File: config.mk
export PLATFORM = ihp-sg13g2
export DESIGN_NAME = xor_unit_arbiter
export DESIGN_NICKNAME = d
export VERILOG_FILES = /design/src/rtl/xor_unit_arbiter.sv
export SDC_FILE = /design/constraint.sdc
export NUM_CORES = 1
export LEC_CHECK = 0
export ABC_AREA = 1
export BUFFER_PORTS_ARGS = -buffer_cell sg13g2_buf_4
export CORE_UTILIZATION = 45
export CTS_CLUSTER_DIAMETER = 100
export DETAILED_ROUTE_END_ITERATION = 8
export GPL_ROUTABILITY_DRIVEN = 0
export PLACE_DENSITY = 0.7
export SYNTH_ARGS = -nofsm -noshare
export SYNTH_HDL_FRONTEND = slang
export SYNTH_HIERARCHICAL = 1
export SYNTH_SLANG_ARGS = --single-unit
export TNS_END_PERCENT = 50
File: constraint.sdc
create_clock -name i_clk -period 1.85 [get_ports i_clk]
set_input_delay 0.37 -clock i_clk [delete_from_list [all_inputs] [get_ports i_clk]]
set_output_delay 0.37 -clock i_clk [all_outputs]
set_load 0.005 [all_outputs]
File: src/rtl/xor_unit_arbiter.sv
// Two-port arbiter in front of one shared 32-bit XOR datapath, with a fixed LATENCY-cycle execute window.
// Tie-break: define ROUND_ROBIN_EN for alternating grants; leave it undefined for fixed priority to port 0.

module xor_gate_32_bit (
   input  logic [31:0] i_a,
   input  logic [31:0] i_b,
   output logic [31:0] o_y
);
   assign o_y = i_a ^ i_b;
endmodule

module xor_unit_arbiter #(
   parameter int LATENCY = 1
) (
   input  logic        i_clk,
   input  logic        i_rst,
   input  logic        i_req0_valid,
   input  logic [31:0] i_req0_a,
   input  logic [31:0] i_req0_b,
   output logic        o_req0_ready,
   input  logic        i_req1_valid,
   input  logic [31:0] i_req1_a,
   input  logic [31:0] i_req1_b,
   output logic        o_req1_ready,
   output logic        o_rsp_valid,
   output logic        o_rsp_id,
   output logic [31:0] o_rsp_data,
   input  logic        i_rsp_ready,
   output logic        o_busy
);

   typedef enum logic [1:0] {S_IDLE, S_EXEC, S_RESP} state_t;

   state_t      r_state;
   state_t      w_next_state;
   logic [3:0]  r_cnt;
   logic [31:0] r_op_a;
   logic [31:0] r_op_b;
   logic        r_op_id;
   logic        r_last_grant;
   logic        r_rsp_valid;
   logic        r_rsp_id;
   logic [31:0] r_rsp_data;
   logic [31:0] w_xor;
   logic        w_prio0;
   logic        w_grant0;
   logic        w_grant1;
   logic        w_req0_ready;
   logic        w_req1_ready;

`ifdef ROUND_ROBIN_EN
   // r_last_grant==1 means port 1 was served last, so port 0 wins the tie.
   assign w_prio0 = r_last_grant;
`else
   logic w_unused_last_grant;
   assign w_prio0             = 1'b1;
   assign w_unused_last_grant = r_last_grant;
`endif

   // Grants are suppressed while reset is asserted so no requester sees ready during rst.
   assign w_grant0 = ~i_rst & i_req0_valid & (~i_req1_valid | w_prio0);
   assign w_grant1 = ~i_rst & i_req1_valid & ~w_grant0;

   xor_gate_32_bit u_xor (
      .i_a (r_op_a),
      .i_b (r_op_b),
      .o_y (w_xor)
   );

   // NOTE: every always_comb output gets a default first so no path can infer a latch.
   always_comb begin
      w_next_state = r_state;
      w_req0_ready = 1'b0;
      w_req1_ready = 1'b0;
      case (r_state)
         S_IDLE: begin
            w_req0_ready = w_grant0;
            w_req1_ready = w_grant1;
            if (w_grant0 | w_grant1) w_next_state = S_EXEC;
         end
         S_EXEC:  if (r_cnt == 4'd0) w_next_state = S_RESP;
         S_RESP:  if (i_rsp_ready)   w_next_state = S_IDLE;
         default: w_next_state = S_IDLE;
      endcase
   end

   // NOTE: sequential state uses non-blocking assignments so every register samples pre-edge values.
   always_ff @(posedge i_clk) begin
      if (i_rst) begin
         r_state      <= S_IDLE;
         r_cnt        <= 4'd0;
         r_op_a       <= 32'd0;
         r_op_b       <= 32'd0;
         r_op_id      <= 1'b0;
         r_last_grant <= 1'b1;
         r_rsp_valid  <= 1'b0;
         r_rsp_id     <= 1'b0;
         r_rsp_data   <= 32'd0;
      end else begin
         r_state <= w_next_state;
         case (r_state)
            S_IDLE: begin
               if (w_grant0 | w_grant1) begin
                  r_op_a       <= w_grant1 ? i_req1_a : i_req0_a;
                  r_op_b       <= w_grant1 ? i_req1_b : i_req0_b;
                  r_op_id      <= w_grant1;
                  r_last_grant <= w_grant1;
                  r_cnt        <= 4'(LATENCY - 1);
               end
            end
            S_EXEC: begin
               if (r_cnt == 4'd0) begin
                  r_rsp_data  <= w_xor;
                  r_rsp_id    <= r_op_id;
                  r_rsp_valid <= 1'b1;
               end else begin
                  r_cnt <= r_cnt - 4'd1;
               end
            end
            S_RESP: begin
               if (i_rsp_ready) r_rsp_valid <= 1'b0;
            end
            default: ;
         endcase
      end
   end

   assign o_req0_ready = w_req0_ready;
   assign o_req1_ready = w_req1_ready;
   assign o_rsp_valid  = r_rsp_valid;
   assign o_rsp_id     = r_rsp_id;
   assign o_rsp_data   = r_rsp_data;
   assign o_busy       = (r_state != S_IDLE);

endmodule

* Word level (Yosys, flattened, before mapping)
Index checks and enable logic that the tools add are counted.
** Word-level totals
- Bits in registers :: 105
- Latch bits :: 0
- Memory bits (writable) :: 0
- ROM bits :: 0
- Bits of input ports :: 133
- Output and inout bits :: 37
- Word-level logic and storage cells :: 46
- Memories :: 0
** Operators by class
- $add $sub $neg :: 1
- Multiply operators :: 0
- Divide/modulo/power cells :: 0
- $lt $le $gt $ge :: 0
- Eq/ne operators :: 6
- Shift operators :: 0
- Multiplexer cells :: 14
- Bitwise operators :: 7
- Reductions and logical operators :: 10
** Operator list (count)
- two-way mux 32 bit :: 2
- XOR 32 bit :: 1
- AND reduction 3 bit :: 3
- two-way mux 4 bit :: 2
- != test 2 bit, second input constant :: 4
- one-hot mux 4 bit (2 select lines) :: 1
- two-way mux 2 bit :: 3
- one-hot mux 2 bit (3 select lines) :: 1
- nonzero test 2 bit :: 3
- logical NOT 4 bit :: 1
- two-way mux 1 bit :: 4
- AND reduction 2 bit :: 2
- subtractor 4 x 1 -> 4 bit, second input constant :: 1
- bitwise AND 1 bit :: 3
- == test 2 x 1 -> 1 bit, second input constant :: 1
- == test 2 bit, second input constant :: 1
- logical NOT 2 bit :: 1
- NOT 1 bit :: 2
- one-hot mux 1 bit (2 select lines) :: 1
- OR 1 bit :: 1

* Logic depth before layout (Yosys ltp)
Gate-level depths: netlist (run 1).
- Depth in word-level cells :: 7
- Mapped depth :: 9
- Gate-level depth less buffers :: 6

* By module
Netlist (run 1), hierarchy kept.
** Modules (own cells, without submodules)
- xor_unit_arbiter :: times used 1, cells each 622, area an instance 10333.0 µm², seq. area each 5143.8 µm²
- xor_gate_32_bit :: times used 1, cells each 32, area an instance 464.5 µm², seq. area each 0.0 µm²

* Worst setup path before layout (run 1)
OpenSTA, ideal clock, no wires.
- Path type :: in2out
- Start point :: input i_rst
- End point :: output o_req0_ready
- Data arrival time :: 0.836 ns
- Path slack :: 0.644 ns
- Stages :: 4
- Buffers on the path :: 3
- Path through :: buf_4 buf_2 buf_2 nor3_1
** On the way
- Longest elaborated chain between the ends :: 3
** RTL lines
- from (decl) :: line 16 : input logic i_rst,
- NOT 1 bit :: line 61 : assign w_grant0 = ~i_rst & i_req0_valid & (~i_req1_valid | w_prio0);
- bitwise AND 1 bit :: line 61
- two-way mux 1 bit :: line 75 : case (r_state)
- to (decl) :: line 20 : output logic o_req0_ready,
No other way between the ends.

* Final worst setup path (run 1)
- Start point :: input i_req0_valid
- End point :: output o_req1_ready
** On the way
- Longest elaborated chain between the ends :: 4
** RTL lines
- from (decl) :: line 17 : input logic i_req0_valid,
- bitwise AND 1 bit :: line 61
- NOT 1 bit :: line 62 : assign w_grant1 = ~i_rst & i_req1_valid & ~w_grant0;
- bitwise AND 1 bit :: line 62
- two-way mux 1 bit :: line 75
- to (decl) :: line 24 : output logic o_req1_ready,
No other way between the ends.

==> flow_metrics.py, run 1 <==
metrics = {
    "critical_path": {
        "cpMostUsedCell": "buf_4",
        "cp.required_ns": 1.48,
        "cp-start-kind": "input port",
        "path_max_fanout": 8,
        "crit_chain": "buf_4 > inv_1 > nand3_1 > buf_1 > nor2_1 > buf_4",
        "r2r_slack_ns": 0.42,
        "endpoint_kind": "output pin",
        "slowest_delay_ns": 0.18,
        "cpMaxStageDelayCell": "buf_1",
        "crit_type": "in2out",
        "cp_data_arrival_time_ns": 1.09,
    },
    "drt": {
        "drc": 0,
        "wl_metal3_um": 8858,
        "wl_metal4_um": 188,
        "num_vias": 4841,
        "drt_iter0_drc": 178,
        "drt_pass1_iterations": 4,
        "drtAntennaViolNets": 0,
        "wirelength_metal2_um": 12940,
        "wl_um": 21980,
        "wire_per_inst_um": 22.43,
        "viasPerCell": 4.940,
    },
    "clocking": {
        "path_clk_slew_ns": 0.03,
        "postCtsSetupBuffers": 0,
        "cts_tree": "built",
        "cts_buffer_depth": 2,
        "clockRootBuffer": "buf_8",
        "clock_sinks": 105,
        "htree_levels": 4,
        "cts_buffers": 17,
        "ctsResizeCount": 0,
        "clk_latency_ns": 0.31,
        "cts_hold_buf": 0,
    },
    "synth": {
        "synth_largest_area_cell": "dfrbpq_1",
        "synth_seq_area_share_pct": 47.64,
        "yosysTopAreaCellShare_pct": 47.64,
        "synthCells": 654,
        "yosys_register_bits": 105,
        "synth_ff_type": "dfrbpq_1",
        "ys_top_cells_by_area": "dfrbpq_1, a21oi_1, nand2b_1",
        "syn-cell-area_um2": 10800,
        "synth_cell_types": 25,
        "avgSynthCellArea_um2": 16.51,
        "yosys_warnings": 4,
        "synth_common_cells": "a21oi_1, dfrbpq_1, nand2_1",
        "synth.most_common_cell": "a21oi_1",
    },
    "floorplan": {
        "row_count": 40,
        "tap_cells": 0,
        "die_h_um": 189.9,
        "initial_core_util_pct": 46.20,
        "dieArea_um2": 36060,
        "design.core.area_um2": 23370,
        "ios": 170,
        "die_w_um": 189.9,
    },
    "sta": {
        "hold_viol_final": 0,
        "min_period_ns": 1.460,
        "worst_clock_skew_ns": 0.01636,
        "setup_ws_ns": 0.3895,
        "worst_pin_slew_ns": 0.2725,
        "drv_fanout": 1,
        "setup-tns-final_ns": 0,
        "maxSlewHeadroom_pct": 89.13,
        "finalSetupViolations": 0,
        "rsz0062_at_grt": "false",
        "final_max_slew_viol_count": 0,
        "fmax_mhz": 684.7,
        "post-route-period-util_pct": 78.94,
    },
    "cells_and_area": {
        "final_util_pct": 62.38,
        "final_area_um2": 14580,
        "n_antenna_cell": 0,
        "nNetsFinal": 1108,
        "drive_gt1_share_pct": 28.37,
        "synthToLayoutAreaGrowth_pct": 35.02,
    },
    "flow_run": {
        "max_cap_violations": 0,
    },
    "placement": {
        "pre_cts_ws_ns": 0.3298,
        "io_buffers": 169,
        "post_dp_cell_area_um2": 13790,
        "place_hpwl_um": 18010,
    },
    "global_routing": {
        "antenna_found_initial": 0,
        "grt_max_degree": 17,
        "grt_pass1_wl_um": 34260,
        "gr-total-overflow": 0,
        "grt_pass1_vias": 5289,
        "grt_usage_pct": 8.261,
    },
    "power": {
        "finalPower_mw": 6.367,
        "p_leak_nw": 654.6,
        "vdd_drop_max_mv": 6.438,
        "p_per_area_nw_per_um2": 436.8,
    },
    "status": {
        "violations": "max-fanout violations",
        "status": "finished with violations",
    },
    "worst_hold_path": {
        "hp-class": "in2reg",
    },
}
cells by family (layout without fill, tap and decap cells):
family	count (synthesis)	after routing	synth area share (%)
xor gates and xnor gates	32	32	4.302
DFF	105	105	47.64
other	1	105	0.06722
AOI/OAI and AO/OA	137	137	11.51
buffers and inverters	59	281	8.318
and+or+nand+nor	320	320	28.16
layout make-up:
type / count / area, µm²
Tie cell: 105 / 762.0
Inverter: 11 / 85.28
Timing Repair Buffer: 246 / 3052
Clock buffer: 17 / 749.3
Sequential cell: 105 / 5144
Fill cell: 1232 / 8791
Clock inverter: 7 / 38.10
Multi-Input combinational cell: 489 / 4748
worst paths after layout:
check	depth (start not counted)	end	startpoint
worst min register to register	2	r_cnt[3]$_SDFFE_PP0P_	r_cnt[3]$_SDFFE_PP0P_
worst max-delay path	6	o_req1_ready	i_req0_valid
worst min-delay path	2	r_state[0]$_SDFFE_PP0P_	i_rst
worst max register to register	7	o_rsp_data[21]$_SDFFE_PP0P_	r_cnt[0]$_SDFFE_PP0P_
placed cells by master (no fill, tap or decap), types with 2 or more instances in the layout:
| cell type | count |
|---|---|
| dfrbpq_1 | 105 |
| buf_2 | 5 |
| xor2_1 | 32 |
| buf_8 | 2 |
| buf_16 | 16 |
| nor3_2 | 30 |
| o21ai_1 | 2 |
| nor2b_1 | 58 |
| nor2_1 | 32 |
| inv_1 | 14 |
| inv_4 | 2 |
| buf_1 | 69 |
| a21oi_1 | 135 |
| nand2b_1 | 65 |
| tiehi | 105 |
| nor2b_2 | 9 |
| nor2_2 | 40 |
| nor3_1 | 5 |
| nand2_1 | 73 |
| buf_4 | 171 |
| nand3_1 | 6 |
routing by layer:
metal	vias to the layer above	part of all wire, %	global-route usage, %
Metal5	-	0	0
Metal1	2741	-	-
Metal4	0	0.86	0
Metal3	30	40	12.09
Metal2	2070	59	22.06
stage by stage:
step / hold slack (ns) / instances
CTS: 0.2060 / 980
floorplan: 0.2581 / 758
global placement: 0.2746 / 956
global route: 0.1926 / 980
detailed placement: 0.2862 / 956
finish: 0.2291 / 980
flip-flops by register name (all words and copies together) (netlist names):
signal,cells
r_op_b,32
r_cnt,4
r_op_id,1
r_op_a,32
o_rsp_data,32
o_rsp_id,1
r_state,2
o_rsp_valid,1
power breakdown:
group / internal [mW] / switching, mW
combinational: 0.504 / 0.436
clock: 1.31 / 0.670
sequential: 3.36 / 0.0881
total: 5.17 / 1.19
critical path: cells and delay by family:
kind | cells | cell delay [ns]
AND/OR/NAND/NOR | 2 | 0.27
buffers and inverters | 4 | 0.44
No activity file was read; power rests on OpenSTA's default activity.
==> run 2, diff against run 1 <==
Settings changed: ABC_AREA 1 to 0, PLACE_DENSITY 0.7 to 0.71.
Clock period 1.85 ns to 1.5 ns, I/O delays scaled along.
==> flow_metrics.py, run 2 <==
metrics = {
    "global_routing": {
        "busiest_layer": "Metal2",
        "grt_usage_pct": 9.339,
        "grt.metal4_usage_pct": 0.1503,
        "grt_pass1_wl_um": 35200,
        "metal2_usage_pct": 23.51,
        "grt_pass1_vias": 5244,
        "grtUsagemetal3_pct": 14.71,
        "antenna_found_initial": 0,
        "grt_max_degree": 17,
        "gr-total-overflow": 0,
    },
    "clocking": {
        "clock_sinks": 105,
        "ctsResizeCount": 0,
        "postCtsSetupBuffers": 0,
        "clockRootBuffer": "buf_8",
        "cts_hold_buf": 0,
        "clk_latency_ns": 0.29,
        "cts_buffers": 17,
        "htree_levels": 4,
        "cts_buffer_depth": 2,
        "path_clk_slew_ns": 0.03,
        "cts_tree": "built",
    },
    "sta": {
        "fmax_mhz": 759.3,
        "min_period_ns": 1.317,
        "finalSetupViolations": 0,
        "worst_pin_slew_ns": 0.2046,
        "final_max_slew_viol_count": 0,
        "worst_clock_skew_ns": 0.004514,
        "setup_ws_ns": 0.1830,
        "maxSlewHeadroom_pct": 91.84,
        "hold_viol_final": 0,
        "drv_fanout": 1,
        "setup-tns-final_ns": 0,
        "post-route-period-util_pct": 87.80,
        "rsz0062_at_grt": "false",
        "holdWs_ns": 0.1730,
    },
    "floorplan": {
        "tap_cells": 0,
        "ios": 170,
        "row_count": 38,
        "die_w_um": 181.4,
        "dieArea_um2": 32890,
        "die_h_um": 181.4,
        "design.core.area_um2": 20960,
        "initial_core_util_pct": 45.98,
    },
    "synth": {
        "synth_ff_type": "dfrbpq_1",
        "synth_common_cells": "a21oi_1, nand2_1, dfrbpq_1",
        "synth_cell_types": 24,
        "yosys_register_bits": 105,
        "synth_seq_area_share_pct": 53.37,
        "syn-cell-area_um2": 9638,
        "ys_top_cells_by_area": "dfrbpq_1, a21oi_1, nand2_1",
        "synth_largest_area_cell": "dfrbpq_1",
        "synthCells": 592,
        "synth.most_common_cell": "a21oi_1",
        "yosys_warnings": 4,
        "yosysTopAreaCellShare_pct": 53.37,
        "avgSynthCellArea_um2": 16.28,
    },
    "placement": {
        "post_dp_cell_area_um2": 12930,
        "io_buffers": 169,
        "place_hpwl_um": 18600,
        "pre_cts_ws_ns": 0.1538,
        "placed_cells": 900,
    },
    "cells_and_area": {
        "final_util_pct": 65.47,
        "final_area_um2": 13720,
        "synthToLayoutAreaGrowth_pct": 42.38,
        "n_antenna_cell": 0,
        "nNetsFinal": 1052,
        "fin_cells": 924,
        "layout_common_cells": "buf_4, a21oi_1, nand2_1",
        "final_common_cell": "buf_4",
        "drive_gt1_share_pct": 21.86,
    },
    "drt": {
        "num_vias": 4939,
        "drt_pass1_iterations": 6,
        "wl_metal4_um": 585,
        "wirelength_metal2_um": 11810,
        "wl_um": 22470,
        "drc": 0,
        "wire_per_inst_um": 24.32,
        "drtAntennaViolNets": 0,
        "wl_metal3_um": 10070,
        "drt_iter0_drc": 228,
        "viasPerCell": 5.345,
    },
    "status": {
        "violations": "max-fanout violations",
        "status": "finished with violations",
    },
    "critical_path": {
        "slowest_delay_ns": 0.24,
        "cp-start-kind": "register",
        "path_delay_family": "simple AND/OR/NAND/NOR gates",
        "crit_type": "reg2out",
        "crit_chain": "nor2_1 > inv_1 > nor2_1 > buf_4",
        "cpMostUsedCell": "nor2_1",
        "cpMaxStageDelayCell": "dfrbpq_1",
        "path_max_fanout": 7,
        "cp_data_arrival_time_ns": 1.02,
        "endpoint_kind": "output pin",
        "worst-path-buf-inv": 2,
        "cp.required_ns": 1.20,
    },
    "flow_run": {
        "max_cap_violations": 0,
    },
    "power": {
        "p_leak_nw": 550.2,
        "vdd_drop_max_mv": 5.954,
        "finalPower_mw": 7.500,
        "p_per_area_nw_per_um2": 546.6,
    },
    "worst_hold_path": {
        "hp-class": "in2reg",
    },
}
==> run 2: cell types whose count changed after synthesis, sizes merged, moves of 31 or more <==
cell,delta
nor3,-31
nor2,-67
a21oi,+32
nor2b,-65
nand2b,-64
nand2,+59
o21ai,+68
==> run 2: final timing paths <==
kind	start	to	slack, ns	cells past startpoint
worst min-delay path	i_req1_b[8]	r_op_b[8]$_SDFFE_PP0P_	0.17	3
worst min register to register	r_op_id$_SDFFE_PP0P_	r_op_id$_SDFFE_PP0P_	0.29	2
worst max register to register	r_state[1]$_SDFFE_PP0P_	o_rsp_data[19]$_SDFFE_PP0P_	0.25	6
worst max-delay path	r_state[0]$_SDFFE_PP0P_	o_req1_ready	0.18	4
==> run 2: cell type report <==
cell class	count	area, µm²
clock buffer	17	749.3
clock inverter	7	38.10
fill	1058	7238
inverter	7	39.92
multi-input combinational	428	3852
sequential	105	5144
tie	105	762.0
timing repair buffer	255	3137
==> run 2: cell families (layout without fill, tap and decap cells) <==
family                    count (synthesis)  after routing  synth area share [%]
buffers and inverters                    58            286                 6.589
DFF                                     105            105                 53.37
AOI/OAI and AO/OA                       239            239                 22.53
other                                     1            105               0.07530
xor gates and xnor gates                 32             32                 4.819
and+or+nand+nor                         157            157                 12.61
==> run 2: report_power, final <==
group	internal (mW)	switching (mW)	total, mW
logic	0.444	0.430	0.875
clock network	1.61	0.800	2.41
registers	4.11	0.109	4.22
total	6.16	1.34	7.50
==> run 2: worst reg2reg max path: cells and delay by family, from the launching register on <==
kind            cells  stage delay, ns
compound gates      1            0.08
simple gates        3            0.44
flops               1            0.24
buf+inv             2            0.37
==> run 2: layer usage <==
metal	up-vias	share of wire [%]
Metal1	2650	-
Metal2	2194	53
Metal3	93	45
Metal4	2	2.6
Metal5	-	0.0089
==> run 3, diff against run 2 <==
Settings changed: PLACE_DENSITY 0.71 to 0.75.
==> flow_metrics.py, run 3 (same netlist as run 2, synthesis figures left out) <==
metrics = {
    "sta": {
        "worst_pin_slew_ns": 0.2065,
        "rsz0062_at_grt": "false",
        "final_max_slew_viol_count": 0,
        "fmax_mhz": 743.9,
        "min_period_ns": 1.344,
        "setup-tns-final_ns": 0,
        "drv_fanout": 1,
        "worst_clock_skew_ns": 0.007956,
        "post-route-period-util_pct": 89.62,
        "finalSetupViolations": 0,
        "hold_viol_final": 0,
        "maxSlewHeadroom_pct": 91.76,
    },
    "floorplan": {
        "tap_cells": 0,
        "design.core.area_um2": 20960,
        "row_count": 38,
        "dieArea_um2": 32890,
        "initial_core_util_pct": 45.98,
        "die_w_um": 181.4,
        "die_h_um": 181.4,
        "ios": 170,
    },
    "cells_and_area": {
        "final_area_um2": 13630,
        "synthToLayoutAreaGrowth_pct": 41.38,
        "drive_gt1_share_pct": 22.94,
        "n_antenna_cell": 0,
        "fillerInstances": 1056,
        "nNetsFinal": 1039,
        "layout_common_cells": "buf_4, a21oi_1, nand2_1",
        "fin_cells": 911,
        "final_common_cell": "buf_4",
    },
    "clocking": {
        "clk_latency_ns": 0.30,
        "cts_tree": "built",
        "htree_levels": 4,
        "postCtsSetupBuffers": 0,
        "cts_buffers": 17,
        "clockRootBuffer": "buf_8",
        "clock_sinks": 105,
        "cts_hold_buf": 0,
        "cts_buffer_depth": 2,
        "ctsResizeCount": 0,
        "path_clk_slew_ns": 0.03,
    },
    "flow_run": {
        "max_cap_violations": 0,
    },
    "critical_path": {
        "slowest_delay_ns": 0.24,
        "worst-path-buf-inv": 2,
        "path_max_fanout": 7,
        "crit_chain": "nor2_1 > inv_1 > nor3_1 > buf_4",
        "endpoint_kind": "output pin",
        "cp-start-kind": "register",
        "path_delay_family": "simple AND/OR/NAND/NOR gates",
        "cp_data_arrival_time_ns": 1.04,
        "cpMaxStageDelayCell": "dfrbpq_1",
        "crit_type": "reg2out",
        "r2r_start": "r_state[1]$_SDFFE_PP0P_",
        "crit_path_start": "r_state[1]$_SDFFE_PP0P_",
        "cp.required_ns": 1.20,
    },
    "drt": {
        "wire_per_inst_um": 25.59,
        "drt_iter0_drc": 197,
        "drc": 0,
        "drtAntennaViolNets": 0,
        "wl_um": 23310,
        "drt_pass1_iterations": 4,
        "num_vias": 4985,
        "viasPerCell": 5.472,
    },
    "global_routing": {
        "gr-total-overflow": 0,
        "grt_max_degree": 17,
        "antenna_found_initial": 0,
        "grt_pass1_vias": 5364,
        "grt_pass1_wl_um": 36400,
        "grt_usage_pct": 9.764,
    },
    "worst_hold_path": {
        "hp-class": "in2reg",
        "hold_start": "i_req1_a[29]",
    },
    "placement": {
        "io_buffers": 169,
        "place_hpwl_um": 19520,
        "placed_cells": 887,
        "post_dp_cell_area_um2": 12840,
    },
    "status": {
        "violations": "max-fanout violations",
        "status": "finished with violations",
    },
    "power": {
        "vdd_drop_max_mv": 8.493,
        "p_leak_nw": 555.8,
        "p_per_area_nw_per_um2": 550.9,
    },
}
[run 3: cell count changes in the layout (fill, tap and decap cells not counted)]
cell,before,now
buf_1,73,53
buf_2,8,16
buf_8,2,1
[run 3: worst register-to-register path: stages, from the launching register on]
cell and delay (ns):
dfrbpq_1 0.24, nand2b_2 0.17, nor3_1 0.16, buf_1 0.20, buf_1 0.24, nand2_1 0.11
a21oi_1 0.07
[run 3: power breakdown]
part | internal [mW] | switching [mW]
Clock | 1.61 | 0.807
Combinational | 0.437 | 0.436
Sequential | 4.11 | 0.110
[run 3: area by class of cell]
cell class              instances  area [µm²]  share of cell area [%]
clock buffers                  17       749.3                   5.499
multi-input cells             428        3852                   28.27
inverters                       7       39.92                  0.2929
flip-flops and latches        105        5144                   37.75
clock inverters                 7       38.10                  0.2796
tie cells                     105       762.0                   5.593
repair buffers                242        3041                   22.32
[run 3: routing by layer]
metal	vias up	wire length (µm)	track usage (%)
Metal2	2266	12380	24.67
Metal4	0	554	0.06833
Metal3	97	10380	15.38
Metal5	-	0	0
Metal1	2622	-	-
[run 3: worst paths after layout]
path	depth (start not counted)	end	slack (ns)
worst max-delay path	4	o_req0_ready	0.16
worst min-delay path	3	r_op_a[29]$_SDFFE_PP0P_	0.17
worst max register to register	6	o_rsp_data[16]$_SDFFE_PP0P_	0.17
worst min register to register	2	r_op_id$_SDFFE_PP0P_	0.29
[run 3: metrics by stage]
step	util, %	setup WS [ns]	power (mW)	hold WS (ns)
finish	65.01	0.1557	7.506	0.1664
global route	65.01	0.01560	7.760	0.1287
CTS	65.01	0.1072	7.540	0.1334
detailed placement	61.25	0.1819	5.111	0.2815
global placement	61.25	0.2216	5.087	0.2805
floorplan	-	0.3974	4.701	0.2616
